`config.mk`:
```
export PLATFORM = ihp-sg13g2
export DESIGN_NAME = svm_feature_feeder
export DESIGN_NICKNAME = d
export VERILOG_FILES = /design/src/rtl/svm_feature_feeder.sv
export SDC_FILE = /design/constraint.sdc
export NUM_CORES = 1
export LEC_CHECK = 0
export BUFFER_PORTS_ARGS = -buffer_cell sg13g2_buf_2
export CAP_MARGIN = 10
export CORE_MARGIN = 25
export CORE_UTILIZATION = 30
export CTS_CLUSTER_SIZE = 7
export DETAILED_ROUTE_END_ITERATION = 6
export GPL_TIMING_DRIVEN = 0
export PLACE_DENSITY = 0.49
export SETUP_SLACK_MARGIN = 0.5
export SLEW_MARGIN = 20
export SYNTH_ARGS = -nofsm -noshare
export SYNTH_HDL_FRONTEND = slang
export SYNTH_SLANG_ARGS = --single-unit
```
`constraint.sdc`:
```
create_clock -name clk -period 1.1 [get_ports clk]
set_input_delay 0.22 -clock clk [delete_from_list [all_inputs] [get_ports clk]]
set_output_delay 0.22 -clock clk [all_outputs]
set_load 0.005 [all_outputs]
```
`src/rtl/svm_feature_feeder.sv`:
```
// Serial feature collector for kernel_svm: assembles framed beats into
// features_flat, issues one input_valid per frame and waits for the result.
module svm_feature_feeder #(
    parameter int DATA_WIDTH     = 16,
    parameter int NUM_FEATURES   = 16,
    parameter int TIMEOUT_CYCLES = 64
) (
    input  logic                               clk,
    input  logic                               rst_n,
    input  logic                               feat_valid,
    output logic                               feat_ready,
    input  logic [DATA_WIDTH-1:0]              feat_data,
    input  logic                               feat_last,
    output logic                               input_valid,
    output logic [DATA_WIDTH*NUM_FEATURES-1:0] features_flat,
    input  logic                               svm_output_valid,
    output logic                               busy,
    output logic                               frame_error,
    output logic                               timeout,
    output logic [15:0]                        frame_count
);

    localparam int IW = (NUM_FEATURES > 2) ? $clog2(NUM_FEATURES) : 1;
    localparam int TW = $clog2(TIMEOUT_CYCLES + 1);
    localparam logic [IW-1:0] LAST_IDX = IW'(NUM_FEATURES - 1);

    typedef enum logic [1:0] {
        S_COLLECT,
        S_DROP,
        S_ISSUE,
        S_WAIT
    } state_t;

    state_t          state_q, state_d;
    logic [IW-1:0]   idx_q, idx_d;
    logic [TW-1:0]   timer_q, timer_d;
    logic            err_q, err_d;
    logic            to_q, to_d;
    logic [15:0]     cnt_q;
    logic            cnt_inc;
    logic            wr_en;
    logic            accept;
    logic            expire;

    logic [DATA_WIDTH-1:0] slot_q [NUM_FEATURES];

    assign feat_ready  = (state_q == S_COLLECT) || (state_q == S_DROP);
    assign input_valid = (state_q == S_ISSUE);
    assign busy        = (state_q == S_WAIT);
    assign frame_error = err_q;
    assign timeout     = to_q;
    assign frame_count = cnt_q;
    assign accept      = feat_valid & feat_ready;

    // Fires on the edge where the timer would reach TIMEOUT_CYCLES-1, so the
    // timeout pulse lands TIMEOUT_CYCLES cycles after the input_valid pulse.
    assign expire = (32'(timer_q) + 32'd2) >= 32'(TIMEOUT_CYCLES);

    genvar g;
    generate
        for (g = 0; g < NUM_FEATURES; g++) begin : g_flat
            assign features_flat[(g+1)*DATA_WIDTH-1 -: DATA_WIDTH] = slot_q[g];
        end
    endgenerate

    always_comb begin
        state_d = state_q;
        idx_d   = idx_q;
        timer_d = timer_q;
        err_d   = 1'b0;
        to_d    = 1'b0;
        cnt_inc = 1'b0;
        wr_en   = 1'b0;
        unique case (state_q)
            S_COLLECT: begin
                if (accept) begin
                    wr_en = 1'b1;
                    if (idx_q == LAST_IDX) begin
                        idx_d   = '0;
                        err_d   = ~feat_last;
                        state_d = feat_last ? S_ISSUE : S_DROP;
                    end else if (feat_last) begin
                        idx_d = '0;
                        err_d = 1'b1;
                    end else begin
                        idx_d = idx_q + IW'(1);
                    end
                end
            end
            S_DROP: begin
                if (accept && feat_last) begin
                    state_d = S_COLLECT;
                end
            end
            S_ISSUE: begin
                state_d = S_WAIT;
                timer_d = '0;
            end
            S_WAIT: begin
                if (svm_output_valid) begin
                    cnt_inc = 1'b1;
                    state_d = S_COLLECT;
                end else if (expire) begin
                    to_d    = 1'b1;
                    state_d = S_COLLECT;
                end else begin
                    timer_d = timer_q + TW'(1);
                end
            end
            default: state_d = S_COLLECT;
        endcase
    end

    always_ff @(posedge clk or negedge rst_n) begin
        if (!rst_n) begin
            state_q <= S_COLLECT;
            idx_q   <= '0;
            timer_q <= '0;
            err_q   <= 1'b0;
            to_q    <= 1'b0;
            cnt_q   <= '0;
        end else begin
            state_q <= state_d;
            idx_q   <= idx_d;
            timer_q <= timer_d;
            err_q   <= err_d;
            to_q    <= to_d;
            if (cnt_inc) begin
                cnt_q <= cnt_q + 16'd1;
            end
        end
    end

    always_ff @(posedge clk or negedge rst_n) begin
        if (!rst_n) begin
            for (int i = 0; i < NUM_FEATURES; i++) begin
                slot_q[i] <= '0;
            end
        end else if (wr_en) begin
            slot_q[idx_q] <= feat_data;
        end
    end

endmodule
```
==> results.json, run 1 <==
{
  "status": "finished, violations left",
  "violations": "setup timing",
  "grt_pass1_vias": 8567,
  "yosysWarningCount": 1,
  "placed_cell_area_mm2": 0.0247,
  "final_cell_mix": "mux2_1, buf_2, buf_1",
  "place_hpwl_mm": 43.1,
  "grt_usage_pct": 7.54,
  "core_mm2": 0.0690,
  "setup.worst_path.end_class": "register",
  "finalNetCount": 1390,
  "synth-seq-cells": 287,
  "p_leak_uw": 2.64,
  "io_pins": 298,
  "dr_wl_metal4_um": 644,
  "drv_fanout": 0,
  "clock_sinks": 287,
  "avgSynthCellArea_um2": 28.0,
  "drive_above_1_share_pct": 53.6,
  "critical_path_required_ns": 1.31,
  "die_area_mm2": 0.0994,
  "cts_tree": "done",
  "finalPower_uw": 39300,
  "crit_fanout": 4,
  "clk_pin_slew_ns": 0.03,
  "drc": 0,
  "grt_pass1_wl_mm": 79.6,
  "syn-num-nets": 774,
  "p_per_area_mw_per_mm2": 1180,
  "max_freq_mhz": 680,
  "period_needed_ns": 1.47,
  "vias": 7975,
  "wl_metal2_mm": 31.1,
  "gp_congestion": 0.551,
  "holdBufCountCts": 0,
  "fin_tns_setup_ns": -50.13,
  "drt_wl_total_mm": 59.4,
  "cts_buffers": 50,
  "vias_per_cell": 5.78,
  "seqCellArea_mm2": 0.0144,
  "final.fill_count": 3675,
  "drt-pass1-iter-count": 4,
  "cp-start-kind": "register",
  "setup_viol": 280,
  "maxCapViolCount": 0,
  "mostFrequentLayoutCell": "mux2_1",
  "synth.cell_area_mm2": 0.0211,
  "yosys.area.top_type": "dfrbpq_1",
  "postLayoutCellArea_mm2": 0.0333,
  "path_class": "reg -> reg",
  "final_core_utilization_pct": 48.3,
  "initial_core_util_pct": 30.6,
  "clockBufferDepth": 3,
  "cts_htree_levels": 3,
  "top_layer": "Metal5",
  "grt_antenna_before_repair": 0,
  "portBuffers": 280,
  "fin_skew_ns": 0.00924,
  "fin_ws_ns": -0.370,
  "ir_worst_vdd_mv": 17.4,
  "die_w_um": 315,
  "rsz0062_at_grt": "true",
  "hold_class": "in -> reg",
  "wl_per_cell_um": 43.1,
  "timing.hold.ws_ns": 0.0658,
  "taps": 0,
  "n_antenna_cell": 0,
  "cp.arrival_ns": 1.68,
  "worstMarginPinSlew_ns": 0.304,
  "synth_top_area_share_pct": 66.6,
  "insertion_delay_ns": 0.34,
  "grt_max_degree": 9,
  "synth_area_leaders": "dfrbpq_1, mux2_1, buf_8",
  "maxSlewViolCount": 0,
  "wl_metal3_mm": 27.6,
  "synthCells": 753,
  "root_buffer": "buf_8",
  "syn_to_final_growth_pct": 57.7,
  "rows": 69,
  "overflow": 0,
  "first_iter_violations": 283,
  "reg2reg_setup_slack_ns": -0.37,
  "hold_viol": 0,
  "relSlewSlack_pct": 87.9,
  "multi_input_area_mm2": 0.00616,
  "yosysUniqueCellTypes": 34,
  "ys_seq_area_share_pct": 66.6,
  "final.period_utilization_pct": 134,
  "antenna_left": 0,
  "die_y_um": 315
}
-- routing by layer --
| layer | vias to the layer above | track usage [%] |
|---|---|---|
| Metal1 | 4115 | - |
| Metal2 | 3800 | 17.5 |
| Metal3 | 58 | 13.0 |
| Metal4 | 2 | 0 |
| Metal5 | - | 0 |
-- state kept, by name, indices dropped and copies added (netlist names) --
signal         cells
frame_error        1
features_flat    256
timeout            1
state_q            2
frame_count       16
timer_q            7
idx_q              4
-- what timing repair did --
action / CTS / global route
pin swaps: 41 / 28
setup endpoints to repair: 846 / 623
resized for setup: 298 / 298
setup buffers: 76 / 118
-- report_power, final --
group	switching, uW	internal [uW]
combinational	2910	6160
clock	3370	6960
sequential	1240	18600
-- synth_stat cells, drive strengths merged --
cell and count:
dfrbpq 287, mux2 257, buf 77, nor2 17, xnor2 15, nand2 13, inv 11, nor3 10
nand3 8, nor4 7, nand4 6, o21ai 6, a21oi 5, and4 4, or2 4, or3 4
xor2 4, a21o 3, a221oi 3, a22oi 3, and2 2, nand2b 2, nand3b 2, nor2b 2
or4 1
-- cell families (layout without fill, tap and decap cells) --
family,after synthesis,after routing,synth area share (%)
DFF,287,287,66.6
muxes,257,257,22.1
buffers and inverters,88,715,5.23
and+or+nand+nor,82,82,3.79
AOI/OAI and AO/OA,20,20,1.01
xor gates and xnor gates,19,19,1.31
-- worst max-delay path, stage by stage (launching register included) --
cell and delay, ns:
dfrbpq_1 0.18, buf_8 0.08, buf_16 0.07, nor2b_2 0.07, buf_1 0.09, buf_1 0.07, buf_2 0.07, buf_2 0.08
buf_2 0.08, buf_2 0.07, buf_2 0.07, buf_1 0.06, buf_1 0.09, buf_2 0.09, and2_1 0.10, a22oi_1 0.07
-- through the flow --
stage	setup WS, ns	cells
2_1_floorplan	-0.00507	753
3_3_place_gp	-3.12	1033
3_5_place_dp	-0.818	1123
4_1_cts	-0.215	1262
5_1_grt	-0.401	1380
6_report	-0.370	1380
-- path summary, 6_finish.rpt --
path / from / to / cells after the start
worst min register to register: frame_count[15] / frame_count[15] / 1
worst max-delay path: state_q[0] / idx_q[3] / 15
min in group asynchronous: rst_n / frame_error / 3
max in group asynchronous: rst_n / features_flat[58] / 6
worst max register to register: state_q[0] / idx_q[3] / 15
worst min-delay path: svm_output_valid / timeout / 2
-- final cells by class --
cell class	instances	share of cell area [%]
flip-flops and latches	287	43.2
clock buffers	63	7.31
repair buffers	564	25.9
plain buffers	77	4.78
multi-input cells	378	18.5
inverters	11	0.300
(Power assumes the default switching activity.)
==> run 2, diff against run 1 <==
--- a/config.mk
+++ b/config.mk
@@ -5,7 +5,7 @@
 export SDC_FILE = /design/constraint.sdc
 export NUM_CORES = 1
 export LEC_CHECK = 0
-export BUFFER_PORTS_ARGS = -buffer_cell sg13g2_buf_2
+export BUFFER_PORTS_ARGS = -buffer_cell sg13g2_buf_4
 export CAP_MARGIN = 10
 export CORE_MARGIN = 25
 export CORE_UTILIZATION = 30
==> run 2 against run 1 <==
Largest power group unchanged; via count increased by 2.0%; the flow still finishes with violations (setup timing); combinational power increased by 20%; clock-buffer cell count increased by 2; total power increased by 5.2%; highest routed layer is now Metal4.
==> results.json, run 2 (synthesized netlist as in run 1, its figures left out) <==
{
  "status": "finished, violations left",
  "violations": "setup timing",
  "grt_usage_pct": 7.60,
  "final.period_utilization_pct": 126,
  "antenna_left": 0,
  "maxSlewViolCount": 0,
  "largest_reg_flops": 256,
  "ir_worst_vdd_mv": 20.8,
  "max_freq_mhz": 723,
  "fin_skew_ns": 0.00377,
  "cp-start-kind": "register",
  "die_w_um": 315,
  "hold_class": "in -> reg",
  "postLayoutCellArea_mm2": 0.0357,
  "io_pins": 298,
  "grt_max_degree": 9,
  "first_iter_violations": 282,
  "drc": 0,
  "vias_per_cell": 5.71,
  "setup_viol": 282,
  "die_area_mm2": 0.0994,
  "period_needed_ns": 1.38,
  "setup.worst_path.end_class": "register",
  "drt_wl_total_mm": 60.6,
  "worstMarginPinSlew_ns": 0.280,
  "taps": 0,
  "holdBufCountCts": 0,
  "maxCapViolCount": 0,
  "path_class": "reg -> reg",
  "die_y_um": 315,
  "insertion_delay_ns": 0.33,
  "final.fill_count": 3486,
  "drive_above_1_share_pct": 54.4,
  "cts_tree": "done",
  "portBuffers": 280,
  "grt_antenna_before_repair": 0,
  "rsz0062_at_grt": "true",
  "reg2reg_setup_slack_ns": -0.28,
  "rows": 69,
  "hold_viol": 0,
  "overflow": 0,
  "syn_to_final_growth_pct": 69.3,
  "drt-pass1-iter-count": 4,
  "cts_buffers": 50,
  "cts_htree_levels": 3,
  "relSlewSlack_pct": 88.8,
  "core_mm2": 0.0690,
  "placed_cell_area_mm2": 0.0263,
  "clock_sinks": 287,
  "finalNetCount": 1433,
  "vias": 8133,
  "fin_ws_ns": -0.283,
  "place_hpwl_mm": 43.4,
  "drv_fanout": 0,
  "final_cell_mix": "buf_8, mux2_1, buf_1",
  "clk_pin_slew_ns": 0.03,
  "p_leak_uw": 2.57,
  "root_buffer": "buf_8",
  "final_core_utilization_pct": 51.8,
  "grt_pass1_wl_mm": 80.6,
  "place_inst": 1124,
  "wl_per_cell_um": 42.6,
  "critical_path_required_ns": 1.31,
  "initial_core_util_pct": 30.6,
  "final_cells": 1425,
  "mostFrequentLayoutCell": "buf_8",
  "grt_pass1_vias": 8748,
  "crit_fanout": 4,
  "n_antenna_cell": 0,
  "p_per_area_mw_per_mm2": 1160,
  "gp_congestion": 0.550,
  "cp.arrival_ns": 1.60,
  "clockBufferDepth": 3
}
-- run 2: changes by cell type in the layout (fill, tap and decap cells not counted), moves of 3 or more --
cell      previous run  this run
dfrbpq_2           173       205
dfrbpq_1           114        82
buf_1              185       225
buf_8              166       267
buf_4               19       107
buf_2              221        34
buf_16             113       116
-- run 2: power by group --
group,internal (uW),switching (uW)
logic,7830,3030
registers,18700,1400
clock network,6980,3360
total,33500,7800
-- run 2: repair_timing --
item	4_1_cts	5_1_grt
setup buffers	94	142
gates cloned	0	0
endpoints found under the setup margin	848	667
pin swaps	38	33
resized for setup	290	440
-- run 2: critical path, cell delays in order (launching register included) --
cell	delay (ns)
dfrbpq_1	0.18
buf_8	0.08
buf_16	0.07
nor2b_2	0.08
buf_1	0.09
buf_1	0.06
buf_1	0.06
buf_1	0.06
buf_1	0.06
buf_1	0.07
buf_2	0.08
buf_1	0.06
buf_1	0.07
nand2_2	0.06
buf_1	0.08
mux2_1	0.11
-- run 2: cell type report --
| class | instances | area (um2) | share of cell area (%) |
|---|---|---|---|
| buffer | 77 | 1580 | 4.41 |
| multi-input combinational | 378 | 6160 | 17.2 |
| clock buffer | 65 | 2450 | 6.85 |
| inverter | 11 | 94.3 | 0.264 |
| timing repair buffer | 607 | 11000 | 30.9 |
| sequential | 287 | 14400 | 40.4 |
-- run 2: final timing paths --
check | from | end | cells past startpoint
worst min register to register | frame_count[3] | frame_count[3] | 1
worst max register to register | state_q[0] | idx_q[0] | 15
max in group asynchronous | rst_n | frame_count[2] | 4
worst max-delay path | state_q[0] | idx_q[0] | 15
min in group asynchronous | rst_n | timer_q[0] | 3
worst min-delay path | svm_output_valid | timeout | 2
-- run 2: stage by stage --
step | power, uW | setup TNS (ns) | setup slack, ns | hold slack [ns]
floorplan | 21900 | -0.0507 | -0.00507 | 0.259
global placement | 26800 | -393.16 | -1.39 | 0.265
detailed placement | 26900 | -198.70 | -0.795 | 0.279
CTS | 38300 | -30.84 | -0.228 | 0.00868
global route | 42800 | -65.58 | -0.384 | 0.00986
finish | 41300 | -46.26 | -0.283 | 0.0511
-- run 2: metal layers --
| metal | global-route usage, % | vias to the layer above | wire (um) |
|---|---|---|---|
| Metal1 | - | 4198 | - |
| Metal2 | 17.8 | 3866 | 32100 |
| Metal3 | 13.1 | 69 | 28200 |
| Metal4 | 0.0215 | 0 | 346 |
| Metal5 | 0 | - | 0 |
==> run 3, diff against run 2 <==
--- a/config.mk
+++ b/config.mk
@@ -7,7 +7,7 @@
 export LEC_CHECK = 0
 export BUFFER_PORTS_ARGS = -buffer_cell sg13g2_buf_4
 export CAP_MARGIN = 10
-export CORE_MARGIN = 25
+export CORE_MARGIN = 20
 export CORE_UTILIZATION = 30
 export CTS_CLUSTER_SIZE = 7
 export DETAILED_ROUTE_END_ITERATION = 6
==> run 3 against run 2 <==
The run still ends with setup timing unresolved; clock skew up 0.0083 ns; utilization down 0.13 points; cell count down 0.49%; clock power about the same; clock-buffer cell count down 1; cell area about the same; die area down 6.2%.
==> results.json, run 3 (synthesized netlist as in run 1, its figures left out) <==
{
  "status": "finished, violations left",
  "violations": "setup timing",
  "drive_above_1_share_pct": 54.7,
  "die_area_mm2": 0.0932,
  "drv_fanout": 0,
  "path_class": "reg -> reg",
  "overflow": 0,
  "grt_pass1_vias": 8781,
  "worstMarginPinSlew_ns": 0.319,
  "crit_fanout": 4,
  "multi_input_area_mm2": 0.00616,
  "antenna_left": 0,
  "place_hpwl_mm": 42.4,
  "portBuffers": 280,
  "timing.hold.ws_ns": 0.0566,
  "final_core_utilization_pct": 51.7,
  "taps": 0,
  "max_freq_mhz": 755,
  "hold_class": "in -> reg",
  "ir_worst_vdd_mv": 14.1,
  "fin_skew_ns": 0.0121,
  "wl_per_cell_um": 41.9,
  "fin_ws_ns": -0.224,
  "clk_pin_slew_ns": 0.03,
  "finalNetCount": 1427,
  "final_cells": 1418,
  "wl_metal3_mm": 27.0,
  "setup_viol": 276,
  "cts_tree": "done",
  "startpoint": "state_q[0]",
  "io_pins": 298,
  "first_iter_violations": 240,
  "core_mm2": 0.0691,
  "syn_to_final_growth_pct": 69.1,
  "gp_congestion": 0.562,
  "cp.arrival_ns": 1.53,
  "die_y_um": 305,
  "period_needed_ns": 1.32,
  "seqCellArea_mm2": 0.0145,
  "grt_max_degree": 9,
  "final.fill_count": 3556,
  "slowest_delay_ns": 0.23,
  "die_w_um": 305,
  "worstSetupEndpoint": "features_flat[151]",
  "initial_core_util_pct": 30.6,
  "n_antenna_cell": 0,
  "drt_wl_total_mm": 59.4,
  "wl_metal2_mm": 32.1,
  "vias": 8016,
  "clock_sinks": 287,
  "cts_htree_levels": 3,
  "insertion_delay_ns": 0.33,
  "relSlewSlack_pct": 87.3,
  "p_per_area_mw_per_mm2": 1160,
  "largest_reg_flops": 256,
  "reg2regPathDepth": 10,
  "rsz0062_at_grt": "true",
  "maxCapViolCount": 0,
  "top_layer": "Metal4",
  "dr_wl_metal4_um": 357,
  "vias_per_cell": 5.65,
  "cts_buffers": 50,
  "cp_slowest_cell": "or4_1",
  "clockBufferDepth": 3,
  "whs_path_depth": 2,
  "drt-pass1-iter-count": 4,
  "r2r_start": "state_q[0]",
  "place_inst": 1122,
  "root_buffer": "buf_8",
  "path_cells": "buf_8 -> buf_16 -> or4_1 -> buf_8 -> buf_1 -> nor2_2 -> buf_8 -> buf_16 -> buf_2 -> mux2_1",
  "grt_usage_pct": 7.88,
  "rows": 69,
  "maxSlewViolCount": 0,
  "final.period_utilization_pct": 120,
  "critical_path_required_ns": 1.30,
  "mostFrequentLayoutCell": "buf_8",
  "final_cell_mix": "buf_8, mux2_1, buf_1",
  "hold_viol": 0,
  "cpMostUsedCell": "buf_8",
  "reg2reg_setup_slack_ns": -0.22,
  "cp-start-kind": "register",
  "reg2reg_to": "features_flat[151]",
  "grt_antenna_before_repair": 0,
  "grt_pass1_wl_mm": 79.6,
  "setup.worst_path.end_class": "register",
  "drc": 0,
  "p_leak_uw": 2.57
}
run 3: cell count changes in the layout (fill, tap and decap cells not counted), sizes merged:
| cell | previous run | this run |
|---|---|---|
| buf | 749 | 742 |
run 3: worst min path at each step:
stage,slack [ns],startpoint,endpoint
2_1_floorplan,0.26,frame_count[15],frame_count[15]
3_3_place_gp,0.27,frame_count[15],frame_count[15]
3_5_place_dp,0.27,frame_count[15],frame_count[15]
4_1_cts,0.02,svm_output_valid,timeout
5_1_grt,0.003,svm_output_valid,timeout
6_report,0.06,svm_output_valid,timeout
run 3: per-layer routing:
metal | up-vias | global-route usage [%]
Metal5 | - | 0
Metal4 | 0 | 0
Metal3 | 43 | 13.3
Metal2 | 3783 | 18.7
Metal1 | 4190 | -
run 3: worst max-delay path, delay by kind of cell, from the launching register on:
kind | cells | cell delay, ns
buffers and inverters | 7 | 0.56
DFF | 1 | 0.18
muxes | 1 | 0.16
and+or+nand+nor | 2 | 0.29
run 3: where the power goes:
group          switching, uW  internal [uW]
Clock                   3400           6970
Sequential              1510          18700
Combinational           3000           7810
Total                   7910          33500
run 3: what timing repair did:
| item | CTS | global route |
|---|---|---|
| hold buffers | 0 | 0 |
| endpoints found under the setup margin | 838 | 669 |
| setup buffers | 92 | 140 |
| resized for setup | 358 | 391 |
| pin swaps | 38 | 31 |
run 3: per-stage QoR:
stage	setup TNS, ns	worst slack, ns	cell area [um2]	total power, uW
2_1_floorplan	-0.0507	-0.00507	21600	21900
3_3_place_gp	-400.52	-1.41	25600	26900
3_5_place_dp	-148.72	-0.755	26300	26900
4_1_cts	-33.93	-0.220	32100	38700
5_1_grt	-56.51	-0.280	35700	42800
6_report	-40.30	-0.224	35700	41400
run 3: layout make-up:
class                           count  area share [%]
Sequential cell                   287            40.5
Timing Repair Buffer              601            30.6
Multi-Input combinational cell    378            17.3
Clock buffer                       64            6.83
Buffer                             77            4.51
Inverter                           11           0.264
